--- src/rtl/shift_unit_seq.sv ---
// Iterative shifter (SLL/SRL/SRA/ROL) moving up to STEP bit positions per clock,
// with valid/ready handshakes on the request and result sides.
module shift_unit_seq #(
    parameter int unsigned WIDTH   = 32,
    parameter int unsigned SHAMT_W = $clog2(WIDTH),
    parameter int unsigned STEP    = 4
) (
    input  logic               i_clk,
    input  logic               i_rst_n,
    input  logic               i_valid,
    output logic               o_ready,
    input  logic [WIDTH-1:0]   i_data,
    input  logic [SHAMT_W-1:0] i_shamt,
    input  logic [1:0]         i_mode,
    output logic               o_valid,
    input  logic               i_ready,
    output logic [WIDTH-1:0]   o_data,
    output logic               o_busy
);

    localparam logic [SHAMT_W-1:0] STEP_AMT  = SHAMT_W'(STEP);
    localparam logic [SHAMT_W:0]   WIDTH_AMT = (SHAMT_W+1)'(WIDTH);

    localparam logic [1:0] MODE_SLL = 2'b00;
    localparam logic [1:0] MODE_SRL = 2'b01;
    localparam logic [1:0] MODE_SRA = 2'b10;
    localparam logic [1:0] MODE_ROL = 2'b11;

    typedef enum logic [1:0] {
        IDLE  = 2'd0,
        SHIFT = 2'd1,
        DONE  = 2'd2
    } state_e;

    state_e             state_q, state_d;
    logic               ready_q, ready_d;
    logic               valid_q, valid_d;
    logic               busy_q, busy_d;
    logic [WIDTH-1:0]   data_q, data_d;
    logic [WIDTH-1:0]   work_q, work_d;
    logic [SHAMT_W-1:0] rem_q, rem_d;
    logic [1:0]         mode_q, mode_d;

    logic [SHAMT_W-1:0] step_k;
    logic [SHAMT_W:0]   rot_back;
    logic [WIDTH-1:0]   shifted;

    // One partial shift of the working register by min(STEP, remaining)
    always_comb begin
        step_k   = (rem_q > STEP_AMT) ? STEP_AMT : rem_q;
        rot_back = WIDTH_AMT - {1'b0, step_k};
        shifted  = work_q;
        case (mode_q)
            MODE_SLL: shifted = work_q << step_k;
            MODE_SRL: shifted = work_q >> step_k;
            MODE_SRA: shifted = $signed(work_q) >>> step_k;
            MODE_ROL: shifted = (work_q << step_k) | (work_q >> rot_back);
            default:  shifted = work_q;
        endcase
    end

    // Next-state and registered-output logic
    always_comb begin
        state_d = state_q;
        ready_d = ready_q;
        valid_d = valid_q;
        data_d  = data_q;
        work_d  = work_q;
        rem_d   = rem_q;
        mode_d  = mode_q;
        case (state_q)
            IDLE: begin
                ready_d = 1'b1;
                if (i_valid && ready_q) begin
                    ready_d = 1'b0;
                    work_d  = i_data;
                    mode_d  = i_mode;
                    rem_d   = i_shamt;
                    if (i_shamt == '0) begin
                        data_d  = i_data;
                        valid_d = 1'b1;
                        state_d = DONE;
                    end else begin
                        state_d = SHIFT;
                    end
                end
            end
            SHIFT: begin
                work_d = shifted;
                rem_d  = rem_q - step_k;
                if (rem_q == step_k) begin
                    data_d  = shifted;
                    valid_d = 1'b1;
                    state_d = DONE;
                end
            end
            DONE: begin
                if (i_ready) begin
                    valid_d = 1'b0;
                    ready_d = 1'b1;
                    state_d = IDLE;
                end
            end
            default: begin
                state_d = IDLE;
                valid_d = 1'b0;
                ready_d = 1'b0;
            end
        endcase
        busy_d = (state_d != IDLE);
    end

    always_ff @(posedge i_clk or negedge i_rst_n) begin
        if (!i_rst_n) begin
            state_q <= IDLE;
            ready_q <= 1'b0;
            valid_q <= 1'b0;
            busy_q  <= 1'b0;
            data_q  <= '0;
            work_q  <= '0;
            rem_q   <= '0;
            mode_q  <= '0;
        end else begin
            state_q <= state_d;
            ready_q <= ready_d;
            valid_q <= valid_d;
            busy_q  <= busy_d;
            data_q  <= data_d;
            work_q  <= work_d;
            rem_q   <= rem_d;
            mode_q  <= mode_d;
        end
    end

    assign o_ready = ready_q;
    assign o_valid = valid_q;
    assign o_busy  = busy_q;
    assign o_data  = data_q;

endmodule

--- config.mk ---
export PLATFORM = ihp-sg13g2
export DESIGN_NAME = shift_unit_seq
export DESIGN_NICKNAME = d
export VERILOG_FILES = /design/src/rtl/shift_unit_seq.sv
export SDC_FILE = /design/constraint.sdc
export NUM_CORES = 1
export LEC_CHECK = 0
export ABC_AREA = 1
export BUFFER_PORTS_ARGS = -buffer_cell sg13g2_buf_2
export CAP_MARGIN = 0
export CORE_MARGIN = 20
export CORE_UTILIZATION = 54
export CTS_CLUSTER_DIAMETER = 30
export CTS_CLUSTER_SIZE = 6
export DETAILED_ROUTE_END_ITERATION = 12
export PLACE_DENSITY = 0.76
export SLEW_MARGIN = 30
export SYNTH_ARGS = -nofsm -noshare
export SYNTH_HDL_FRONTEND = slang
export SYNTH_SLANG_ARGS = --single-unit
--- constraint.sdc ---
create_clock -name i_clk -period 1.35 [get_ports i_clk]
set_input_delay 0.0675 -clock i_clk [delete_from_list [all_inputs] [get_ports i_clk]]
set_output_delay 0.0675 -clock i_clk [all_outputs]
set_load 0.01 [all_outputs]
# [Word level (Yosys, flattened, before mapping)]
# Index checks and enable logic that the tools add are counted.
[op_classes] n_eq_ne=10 magnitude_cmp=1 n_reduce_logical=11 addsub=2 mux=23 n_bitwise=2 shift=4
[op_table] operator="$mux W32" n=4
[op_table] operator="$pmux W32 S2" n=2
[op_table] operator="$pmux W32 S4" n=1
[op_table] operator="$or A32 B32 Y32" n=1
[op_table] operator="$shl A32 B5 Y32" n=1
[op_table] operator="$shr A32 B5 Y32" n=1
[op_table] operator="$shr A32 B6 Y32" n=1
[op_table] operator="$sshr A32 B5 Y32" n=1
[op_table] operator="$mux W5" n=2
[op_table] operator="$pmux W5 S2" n=1
[op_table] operator="$mux W2" n=4
[op_table] operator="$ne A2 B2 Y1 const B" n=4
[op_table] operator="$reduce_and A4 Y1" n=2
[op_table] operator="$eq A2 B2 Y1 const B" n=3
[op_table] operator="$mux W1" n=6
[op_table] operator="$pmux W1 S3" n=2
[op_table] operator="$pmux W2 S3" n=1
[op_table] operator="$reduce_and A2 Y1" n=3
[op_table] operator="$sub A6 B5 Y6 const A" n=1
[op_table] operator="$eq A5 B5 Y1" n=1
[op_table] operator="$gt A5 B3 Y1 const B" n=1
[op_table] operator="$logic_not A5 Y1" n=1
[op_table] operator="$sub A5 B5 Y5" n=1
[op_table] operator="$eq A2 B1 Y1 const B" n=2
[op_table] operator="4 further kinds" n=6
[word_totals] ff_bits=76 output_inout_bits=35

# [Logic depth before layout (Yosys ltp)]
# Gate-level depths: netlist of run 1.
[depth] depth_word=8 mapped_depth=13 depth_no_buf=13

# [Worst setup path before layout of run 1]
# OpenSTA, ideal clock, no wires.
[synth_path] path_kind="register to register" startpoint="reg rem_q[3]" endpoint="reg work_q[6]" period_less_slack_ns=1.158 required_ns=1.233 path_stages_with_launch=14 arrival_time_ns=1.041 setup_slack_ns=0.192 path_cell_list="dfrbpq_1 -> nor2_2 -> nand2_2 -> nor2_1 -> buf_2 -> inv_2 -> buf_4 -> buf_4 -> nand3_1 -> and3_1 -> nor2_1 -> nand2_1 -> nand3_1 -> nand2_1"
[synth_via] elab_chain_len=7 elab_cells_between_ends=10 cone_classes="add/sub: 1; order compare: 1; shift: 4; mux: 3; bitwise: 1"
[synth_rtl] item="from (decl)" line="41" rtl="logic [SHAMT_W-1:0] rem_q, rem_d;"
[synth_rtl] item="from (signal assigned)" line="130" rtl="rem_q <= rem_d;"
[synth_rtl] item="$gt A5 B3 Y1" line="50" rtl="step_k = (rem_q > STEP_AMT) ? STEP_AMT : rem_q;"
[synth_rtl] item="$mux W5 *" line="50"
[synth_rtl] item="$sub A6 B5 Y6" line="51" rtl="rot_back = WIDTH_AMT - {1'b0, step_k};"
[synth_rtl] item="$shr A32 B6 Y32" line="57" rtl="MODE_ROL: shifted = (work_q << step_k) | (work_q >> rot_back);"
[synth_rtl] item="$or A32 B32 Y32" line="57"
[synth_rtl] item="$pmux W32 S4 *" line="53" rtl="case (mode_q)"
[synth_rtl] item="$pmux W32 S2 *" line="71" rtl="case (state_q)"
[synth_rtl] item="to (signal assigned)" line="129" rtl="work_q <= work_d;"
[synth_rtl] item="to (decl)" line="40" rtl="logic [WIDTH-1:0] work_q, work_d;"
# Mark *: on every way between the ends. The rest lies on a longest branch, timed or not.
# A chain may end at the register's enable or synchronous reset.

# [Worst setup path in the final report of run 1]
[layout_path] startpoint="reg rem_q[3]" endpoint="reg work_q[17]"
# The elaborated chain is that of the path after synthesis.

==> flow_summary.toml, run 1 <==
[outcome]
outcome = "finished with violations"
violations = "max-fanout violations, negative setup slack"

[clock_network]
clockBufferDepth = 2
cts_tree = "done"
numCtsBuffers = 17
cts_htree_levels = 4
clock_latency_ps = 300
clk_pin_slew_worst_paths_ps = 30
cts_sinks = 76
root_buffer = "buf_8"

[cells_and_area]
n_antenna_cell = 0
stdcell_area_mm2 = 0.0141
final_cell_count_no_fill = 1148
drive_gt1_share_pct = 26.3
final_cell_mix = "nand2_1 (307), nand3_1 (160), buf_2 (111)"
final_nets = 1189
area_delta_synth_final_pct = 34.2
fillers = 911
final_common_cell = "nand2_1"

[grt]
grt_pass1_vias = 6511
grt_pass1_wl_um = 40000
antenna_found_initial = 0
grt_max_degree = 17
overflow = 0
grt_usage_pct = 10.8

[placed_design]
gp_congestion = 0.494
place_ws_ps = -48.2
dp_hpwl_um = 19700
placed_area_mm2 = 0.0121
port_buffers = 77
dp_cells = 1090

[route]
wirelength_metal2_um = 13300
top_layer = "Metal5"
drtIter0Drc = 491
wl_per_cell_um = 23.0
dr_total_vias = 6823
ant_nets = 0
wl_metal4_um = 1730
drtPass1Iterations = 4
wl_um = 26400
wl_metal3_um = 11400
route.detailed.drc = 0
vias_per_cell = 5.94

[synth]
syn_area_per_cell_um2 = 11.5
ys_types = 24
syn_area_mm2 = 0.0105
syn_nets = 956
syn_inst = 913
synth-seq-cells = 76
yosys_warnings = 1
yosysSeqAreaShare_pct = 35.5

[sta]
max_slew_margin_pct = 90.8
rsz0062_at_grt = "yes"
drv_fanout = 1
finalHoldViolations = 0
drv_slew = 0
worst_slew_pin_slew_ps = 230
setup_slack_ps = -31.7
worst_hold_slack_ps = 37.2
period_share_pct = 102
fmax_ghz = 0.724
worst_clock_skew_ps = 4.12
finalSetupViolations = 17
min_period_ps = 1380

[power]
combPwrFrac_pct = 52.0
swShare_pct = 38.6
peakVddDrop_mv = 25.2
power.share.clock_pct = 15.6
p_leak_uw = 0.410
p_switching_uw = 6330
finalPower_uw = 16400
p_seq_share_pct = 32.4
p_int_uw = 10100
pwr_density_cell_mw_per_mm2 = 1160

[min_path]
worstHoldStart = "i_data[28]"
min_path_type = "input port to flip-flop"

[critical_path]
critPathLaunchType = "flip-flop"
worst-path-max-fanout = 7
worstPathArrival_ps = 1560
critPathLaunch = "rem_q[3]"
reg2reg_from = "rem_q[3]"
required_ps = 1530
worstSetupPathType = "flip-flop to flip-flop"
endpoint_kind = "flip-flop"

[die]
die_y_um = 179
die_w_um = 179
start_util_pct = 55.4
die-area_mm2 = 0.0322
ioPinCount = 78
num_rows = 36
taps = 0
core-area_mm2 = 0.0189

[flow_run]
maxCapViolCount = 0
kinds of logic after synthesis:
group	after synthesis	synth area share (%)
AO/OA/AOI/OAI	71	6.21
buffers and inverters	90	6.93
flip-flops	76	35.5
AND/OR/NAND/NOR	676	51.4
layout make-up:
type / instances / area, µm² / area share (%)
clock buffer: 17 / 749 / 5.32
inverter: 35 / 221 / 1.57
multi-input combinational: 747 / 6470 / 46.0
timing repair buffer: 269 / 2890 / 20.5
sequential: 76 / 3730 / 26.5
clock inverter: 4 / 21.8 / 0.155
final timing paths:
path	end	cells past startpoint	slack (ps)
hold / removal	work_q[28]	5	40
max in group asynchronous	work_q[27]	3	870
setup / recovery	work_q[17]	11	-30
hold reg to reg	o_data[11]	2	290
setup reg to reg	work_q[17]	11	-30
min in group asynchronous	o_data[16]	2	200
flip-flops by register name (all words and copies together), names as in the netlist:
| signal | flops |
|---|---|
| o_data | 32 |
| o_ready | 1 |
| work_q | 32 |
| o_valid | 1 |
| rem_q | 5 |
| state_q | 2 |
| o_busy | 1 |
| mode_q | 2 |
power groups by stage:
| stage | Combinational (µW) | Clock, µW | Sequential, µW |
|---|---|---|---|
| 2_1_floorplan | 4610 | 0 | 5160 |
| 3_3_place_gp | 7220 | 0 | 5230 |
| 3_5_place_dp | 7330 | 0 | 5250 |
| 4_1_cts | 7460 | 2570 | 5240 |
| 5_1_grt | 9380 | 2680 | 5410 |
| 6_report | 8530 | 2560 | 5310 |
critical path: stages (launching register included):
cell and delay, ps:
dfrbpq_2 190, nor2_2 110, buf_1 170, buf_1 130
nand4_1 180, nand3_1 110, nand3_1 110, nand2_1 70
nor2b_1 40, nand2_1 50, nand3_1 80, nand2_1 40
cells in the mapped netlist:
cell type  instances  area [µm²]
buf_8              1        23.6
nand2_1          395        2870
a21oi_1           33         299
nor2b_1           15         136
and2_1             8        72.6
nand2b_1          34         308
nor2_1            39         283
nand3_1          160        1450
nand4_1           12         131
dfrbpq_1          76        3720
inv_1             29         158
a22oi_1            2        21.7
nand3b_1           1        12.7
nor2_2             6        65.3
inv_4              1        10.9
nor3_1             2        18.1
and3_1             2        25.4
buf_1             22         160
nand2_2            2        21.8
o21ai_1           35         318
buf_4              9         131
inv_2              5        36.3
buf_2             23         209
a21o_1             1        12.7
per-stage QoR:
stage / util [%] / setup TNS [ps]
finish: 74.3 / -195
global route: 74.3 / -4520
CTS: 69.1 / -25.4
detailed placement: 64.1 / -106
global placement: 64.1 / -15.9
floorplan: - / 0
timing repair:
action                     in CTS  in global routing
setup endpoints to repair      28                 64
setup buffers                   6                 24
gates resized for setup         4                177
pin swaps                       5                 54
hold buffers                    7                  0
hold endpoints to repair        7                  0
layer usage:
metal | up-vias | track usage [%]
Metal1 | 3484 | -
Metal2 | 3018 | 27.5
Metal3 | 315 | 16.9
Metal4 | 6 | 0.0426
Metal5 | - | 0
Power figures use the tool's default switching activity.
==> run 2, diff against run 1 <==
clock period = 1.6 ns   (was 1.35 ns; I/O delays follow)
==> flow_summary.toml, run 2 (synthesis results as in run 1) <==
[sta]
period_share_pct = 93.5
worst_hold_slack_ps = 32.3
drv_slew = 0
worst_slew_pin_slew_ps = 308
finalSetupViolations = 0
worst_clock_skew_ps = 20.2
finalHoldViolations = 0
drv_fanout = 1
max_slew_margin_pct = 87.7
min_period_ps = 1500
fmax_ghz = 0.668

[critical_path]
cpLargestDelayFamily = "simple AND/OR/NAND/NOR gates"
cp_slowest_cell = "dfrbpq_1"
worstSetupPathType = "flip-flop to flip-flop"
slowest_delay_ps = 190
required_ps = 1790
worst-path-max-fanout = 6
path_common_cell = "nand2_1"
critPathLaunchType = "flip-flop"
crit_buf_inv = 4
crit_path_cell_trace = "nor2_2 -> nand2_2 -> buf_4 -> nor2_2 -> buf_2 -> buf_1 -> buf_1 -> nand2_1 -> nand3_1 -> nand2_1 -> nand2_1 -> nand3_1 -> nand2_1"
endpoint_kind = "flip-flop"
worstPathArrival_ps = 1680

[die]
start_util_pct = 55.4
die_y_um = 179
core-area_mm2 = 0.0189
die_w_um = 179
num_rows = 36
ioPinCount = 78
die-area_mm2 = 0.0322
taps = 0

[placed_design]
dp_cells = 1039
dp_hpwl_um = 18700
gp_congestion = 0.507
port_buffers = 77

[power]
p_leak_uw = 0.460
pwr_density_cell_mw_per_mm2 = 980
finalPower_uw = 12300
peakVddDrop_mv = 30.7

[outcome]
outcome = "finished with violations"
violations = "max-fanout violations"

[cells_and_area]
final_cell_count_no_fill = 1079
n_antenna_cell = 0
post-route-util_pct = 66.3
drive_gt1_share_pct = 12.5
final_nets = 1120
final_common_cell = "nand2_1"
multi_input_area_mm2 = 0.00606
final_cell_mix = "nand2_1 (394), nand3_1 (160), buf_2 (92)"
fillers = 1071
area_delta_synth_final_pct = 19.6
seq_area_mm2 = 0.00372

[route]
dr_total_vias = 6426
drtIter0Drc = 409
route.detailed.drc = 0
wl_per_cell_um = 22.3
wl_um = 24100
vias_per_cell = 5.96
drtPass1Iterations = 5
ant_nets = 0

[clock_network]
clock_latency_ps = 310
clockBufferDepth = 2
cts_tree = "done"
cts_htree_levels = 4
numCtsBuffers = 17
root_buffer = "buf_8"
cts_sinks = 76
clk_pin_slew_worst_paths_ps = 30

[grt]
grt_usage_pct = 10.3
overflow = 0
grt_pass1_wl_um = 38500
grt_pass1_vias = 6385
antenna_found_initial = 0
grt_max_degree = 17

[flow_run]
maxCapViolCount = 0

[min_path]
min_path_type = "input port to flip-flop"
run 2: cell count changes in the layout (fill, tap and decap cells not counted), sizes merged:
cell / delta
dlygate4sd3: +4
buf: -73
run 2: worst reg2reg max path, stage by stage (launching register included):
cell,delay [ps]
dfrbpq_1,190
nor2_2,120
nand2_2,100
buf_4,100
nor2_2,100
buf_2,130
buf_1,130
buf_1,140
nand2_1,70
nand3_1,50
nand2_1,70
nand2_1,60
nand3_1,80
nand2_1,50
run 2: per-layer routing:
metal   global-route usage (%)  wire [µm]  vias to the layer above
Metal1                       -          -                     3335
Metal4                   0.213       1000                        2
Metal3                    16.4      10800                      196
Metal5                       0          7                        -
Metal2                    25.5      12300                     2893
run 2: final cells by class:
cell class / instances / share of cell area, %
Multi-Input combinational cell: 747 / 48.3
Timing Repair Buffer: 200 / 14.3
Inverter: 35 / 1.66
Clock inverter: 4 / 0.173
Clock buffer: 17 / 5.97
Sequential cell: 76 / 29.7
run 2: power breakdown:
part           internal, µW  switching, µW
sequential             3930            483
clock                  1500            640
combinational          2120           3620
total                  7560           4740
run 2: per-stage QoR:
stage	setup TNS (ps)	setup slack, ps	cell area, µm²
finish	0	104	12600
global route	-16.0	-8.69	12600
CTS	0	47.1	12400
detailed placement	0	43.4	11500
global placement	0	104	11500
floorplan	0	442	10500
run 2: what timing repair did:
item	CTS	global route
endpoints found under the setup margin	0	54
hold endpoints to repair	5	11
gates resized for setup	0	8
hold buffers	5	6
setup buffers	0	8
run 2: final timing paths:
path	from	to	slack, ps	depth (start not counted)
worst max-delay path	rem_q[4]	o_data[17]	100	13
worst min-delay path	i_ready	o_ready	30	3
worst max register to register	rem_q[4]	o_data[17]	100	13
min in group asynchronous	i_rst_n	o_data[11]	400	2
worst min register to register	o_data[25]	o_data[25]	290	2
max in group asynchronous	i_rst_n	o_data[31]	750	4
==> run 3, diff against run 2 <==
CORE_UTILIZATION = 25   (was 54)
PLACE_DENSITY = unset   (was 0.76)
==> flow_summary.toml, run 3 (synthesis results as in run 1) <==
[grt]
overflow = 0
antenna_found_initial = 0
grt_pass1_vias = 6473
grt_pass1_wl_um = 41400
grt_max_degree = 17
grt_usage_pct = 5.91

[min_path]
min_path_type = "input port to asynchronous set/reset pin"

[sta]
fmax_ghz = 0.654
finalSetupViolations = 0
max_slew_margin_pct = 87.9
worst_hold_slack_ps = 35.1
drv_fanout = 1
drv_slew = 0
period_share_pct = 95.6
finalHoldViolations = 0
min_period_ps = 1530
worst_slew_pin_slew_ps = 303
rsz0062_at_grt = "yes"
worst_clock_skew_ps = 24.6

[critical_path]
path_common_cell = "nand2_1"
reg2reg_from = "rem_q[4]"
required_ps = 1800
timing.rr.end = "o_data[30]"
worstPathArrival_ps = 1730
endpoint_kind = "flip-flop"
slowest_delay_ps = 190
cp_slowest_cell = "dfrbpq_1"
critPathLaunchType = "flip-flop"
crit_buf_inv = 3
cpLargestDelayFamily = "simple AND/OR/NAND/NOR gates"
worst-path-max-fanout = 8
regToRegSetupSlack_ps = 70
crit_path_cell_trace = "nor2_2 -> nand2_2 -> buf_1 -> nor2_2 -> buf_4 -> buf_2 -> nand2_1 -> nand2_1 -> nand2_1 -> nand2_1 -> nor2_1 -> nand3_1 -> nand3_1 -> nand2_1"
worst_r2r_path_depth = 14
worstSetupPathType = "flip-flop to flip-flop"

[clock_network]
numCtsBuffers = 17
cts_sinks = 76
cts_htree_levels = 4
cts_tree = "done"
clockBufferDepth = 2
clock_latency_ps = 320
root_buffer = "buf_8"
clk_pin_slew_worst_paths_ps = 30

[power]
p_leak_uw = 1.81
peakVddDrop_mv = 41.5
pwr_density_cell_mw_per_mm2 = 989

[placed_design]
placed_area_mm2 = 0.0116
gp_congestion = 0.501
port_buffers = 77
dp_hpwl_um = 21900
dp_cells = 1047

[cells_and_area]
drive_gt1_share_pct = 14.3
final_cell_count_no_fill = 1092
final_common_cell = "nand2_1"
area_delta_synth_final_pct = 21.1
final_cell_mix = "nand2_1 (388), nand3_1 (160), buf_2 (104)"
final_nets = 1133
n_antenna_cell = 0
stdcell_area_mm2 = 0.0127

[route]
wl_um = 27000
ant_nets = 0
drtIter0Drc = 363
route.detailed.drc = 0
drtPass1Iterations = 4
dr_total_vias = 6343
wl_per_cell_um = 24.7
vias_per_cell = 5.81

[die]
die-area_mm2 = 0.0600
die_y_um = 245
die_w_um = 245
start_util_pct = 25.6
taps = 0
core-area_mm2 = 0.0410
ioPinCount = 78
num_rows = 53

[outcome]
outcome = "finished with violations"
violations = "max-fanout violations"

[flow_run]
maxCapViolCount = 0
==> run 3: how the worst max path moves through the flow <==
stage	startpoint	endpoint	slack, ps	depth (start not counted)
2_1_floorplan	rem_q[3]	work_q[6]	440	13
3_3_place_gp	rem_q[2]	work_q[12]	130	12
3_5_place_dp	rem_q[4]	o_data[15]	100	12
4_1_cts	rem_q[2]	o_data[15]	70	12
5_1_grt	rem_q[4]	work_q[12]	-30	14
6_report	rem_q[4]	o_data[30]	70	14
==> run 3: what timing repair did <==
item | CTS | global route
endpoints found under the hold margin | 5 | 7
setup endpoints to repair | 0 | 29
hold buffers | 5 | 5
gates resized for setup | 0 | 19
setup buffers | 0 | 14
==> run 3: layout make-up <==
cell class	count	area (µm²)
clock buffers	17	749
clock inverters	4	21.8
fillers	2893	28300
inverters	35	207
multi-input cells	747	6080
flip-flops and latches	76	3720
repair buffers	213	1930
==> run 3: through the flow <==
step / TNS, ps / power, µW / utilization, % / setup slack [ps]
after CTS: 0 / 12400 / 30.4 / 70.5
after floorplan: 0 / 8240 / - / 442
after detailed placement: 0 / 10200 / 28.3 / 95.8
after global routing: -243 / 13500 / 31.0 / -27.1
after global placement: 0 / 10200 / 28.3 / 131
final: 0 / 12600 / 31.0 / 70.6
==> run 3: metal layers <==
layer   track usage, %  part of all wire, %  wire length, µm
Metal2            13.4                   49            13200
Metal3            10.5                   49            13200
Metal5               0                    0                0
Metal4               0                  2.3              622
==> run 3: power breakdown <==
group | total (µW) | internal (µW) | switching [µW]
Combinational | 5990 | 2240 | 3750
Clock | 2150 | 1510 | 647
Sequential | 4420 | 3930 | 490
Total | 12600 | 7680 | 4880
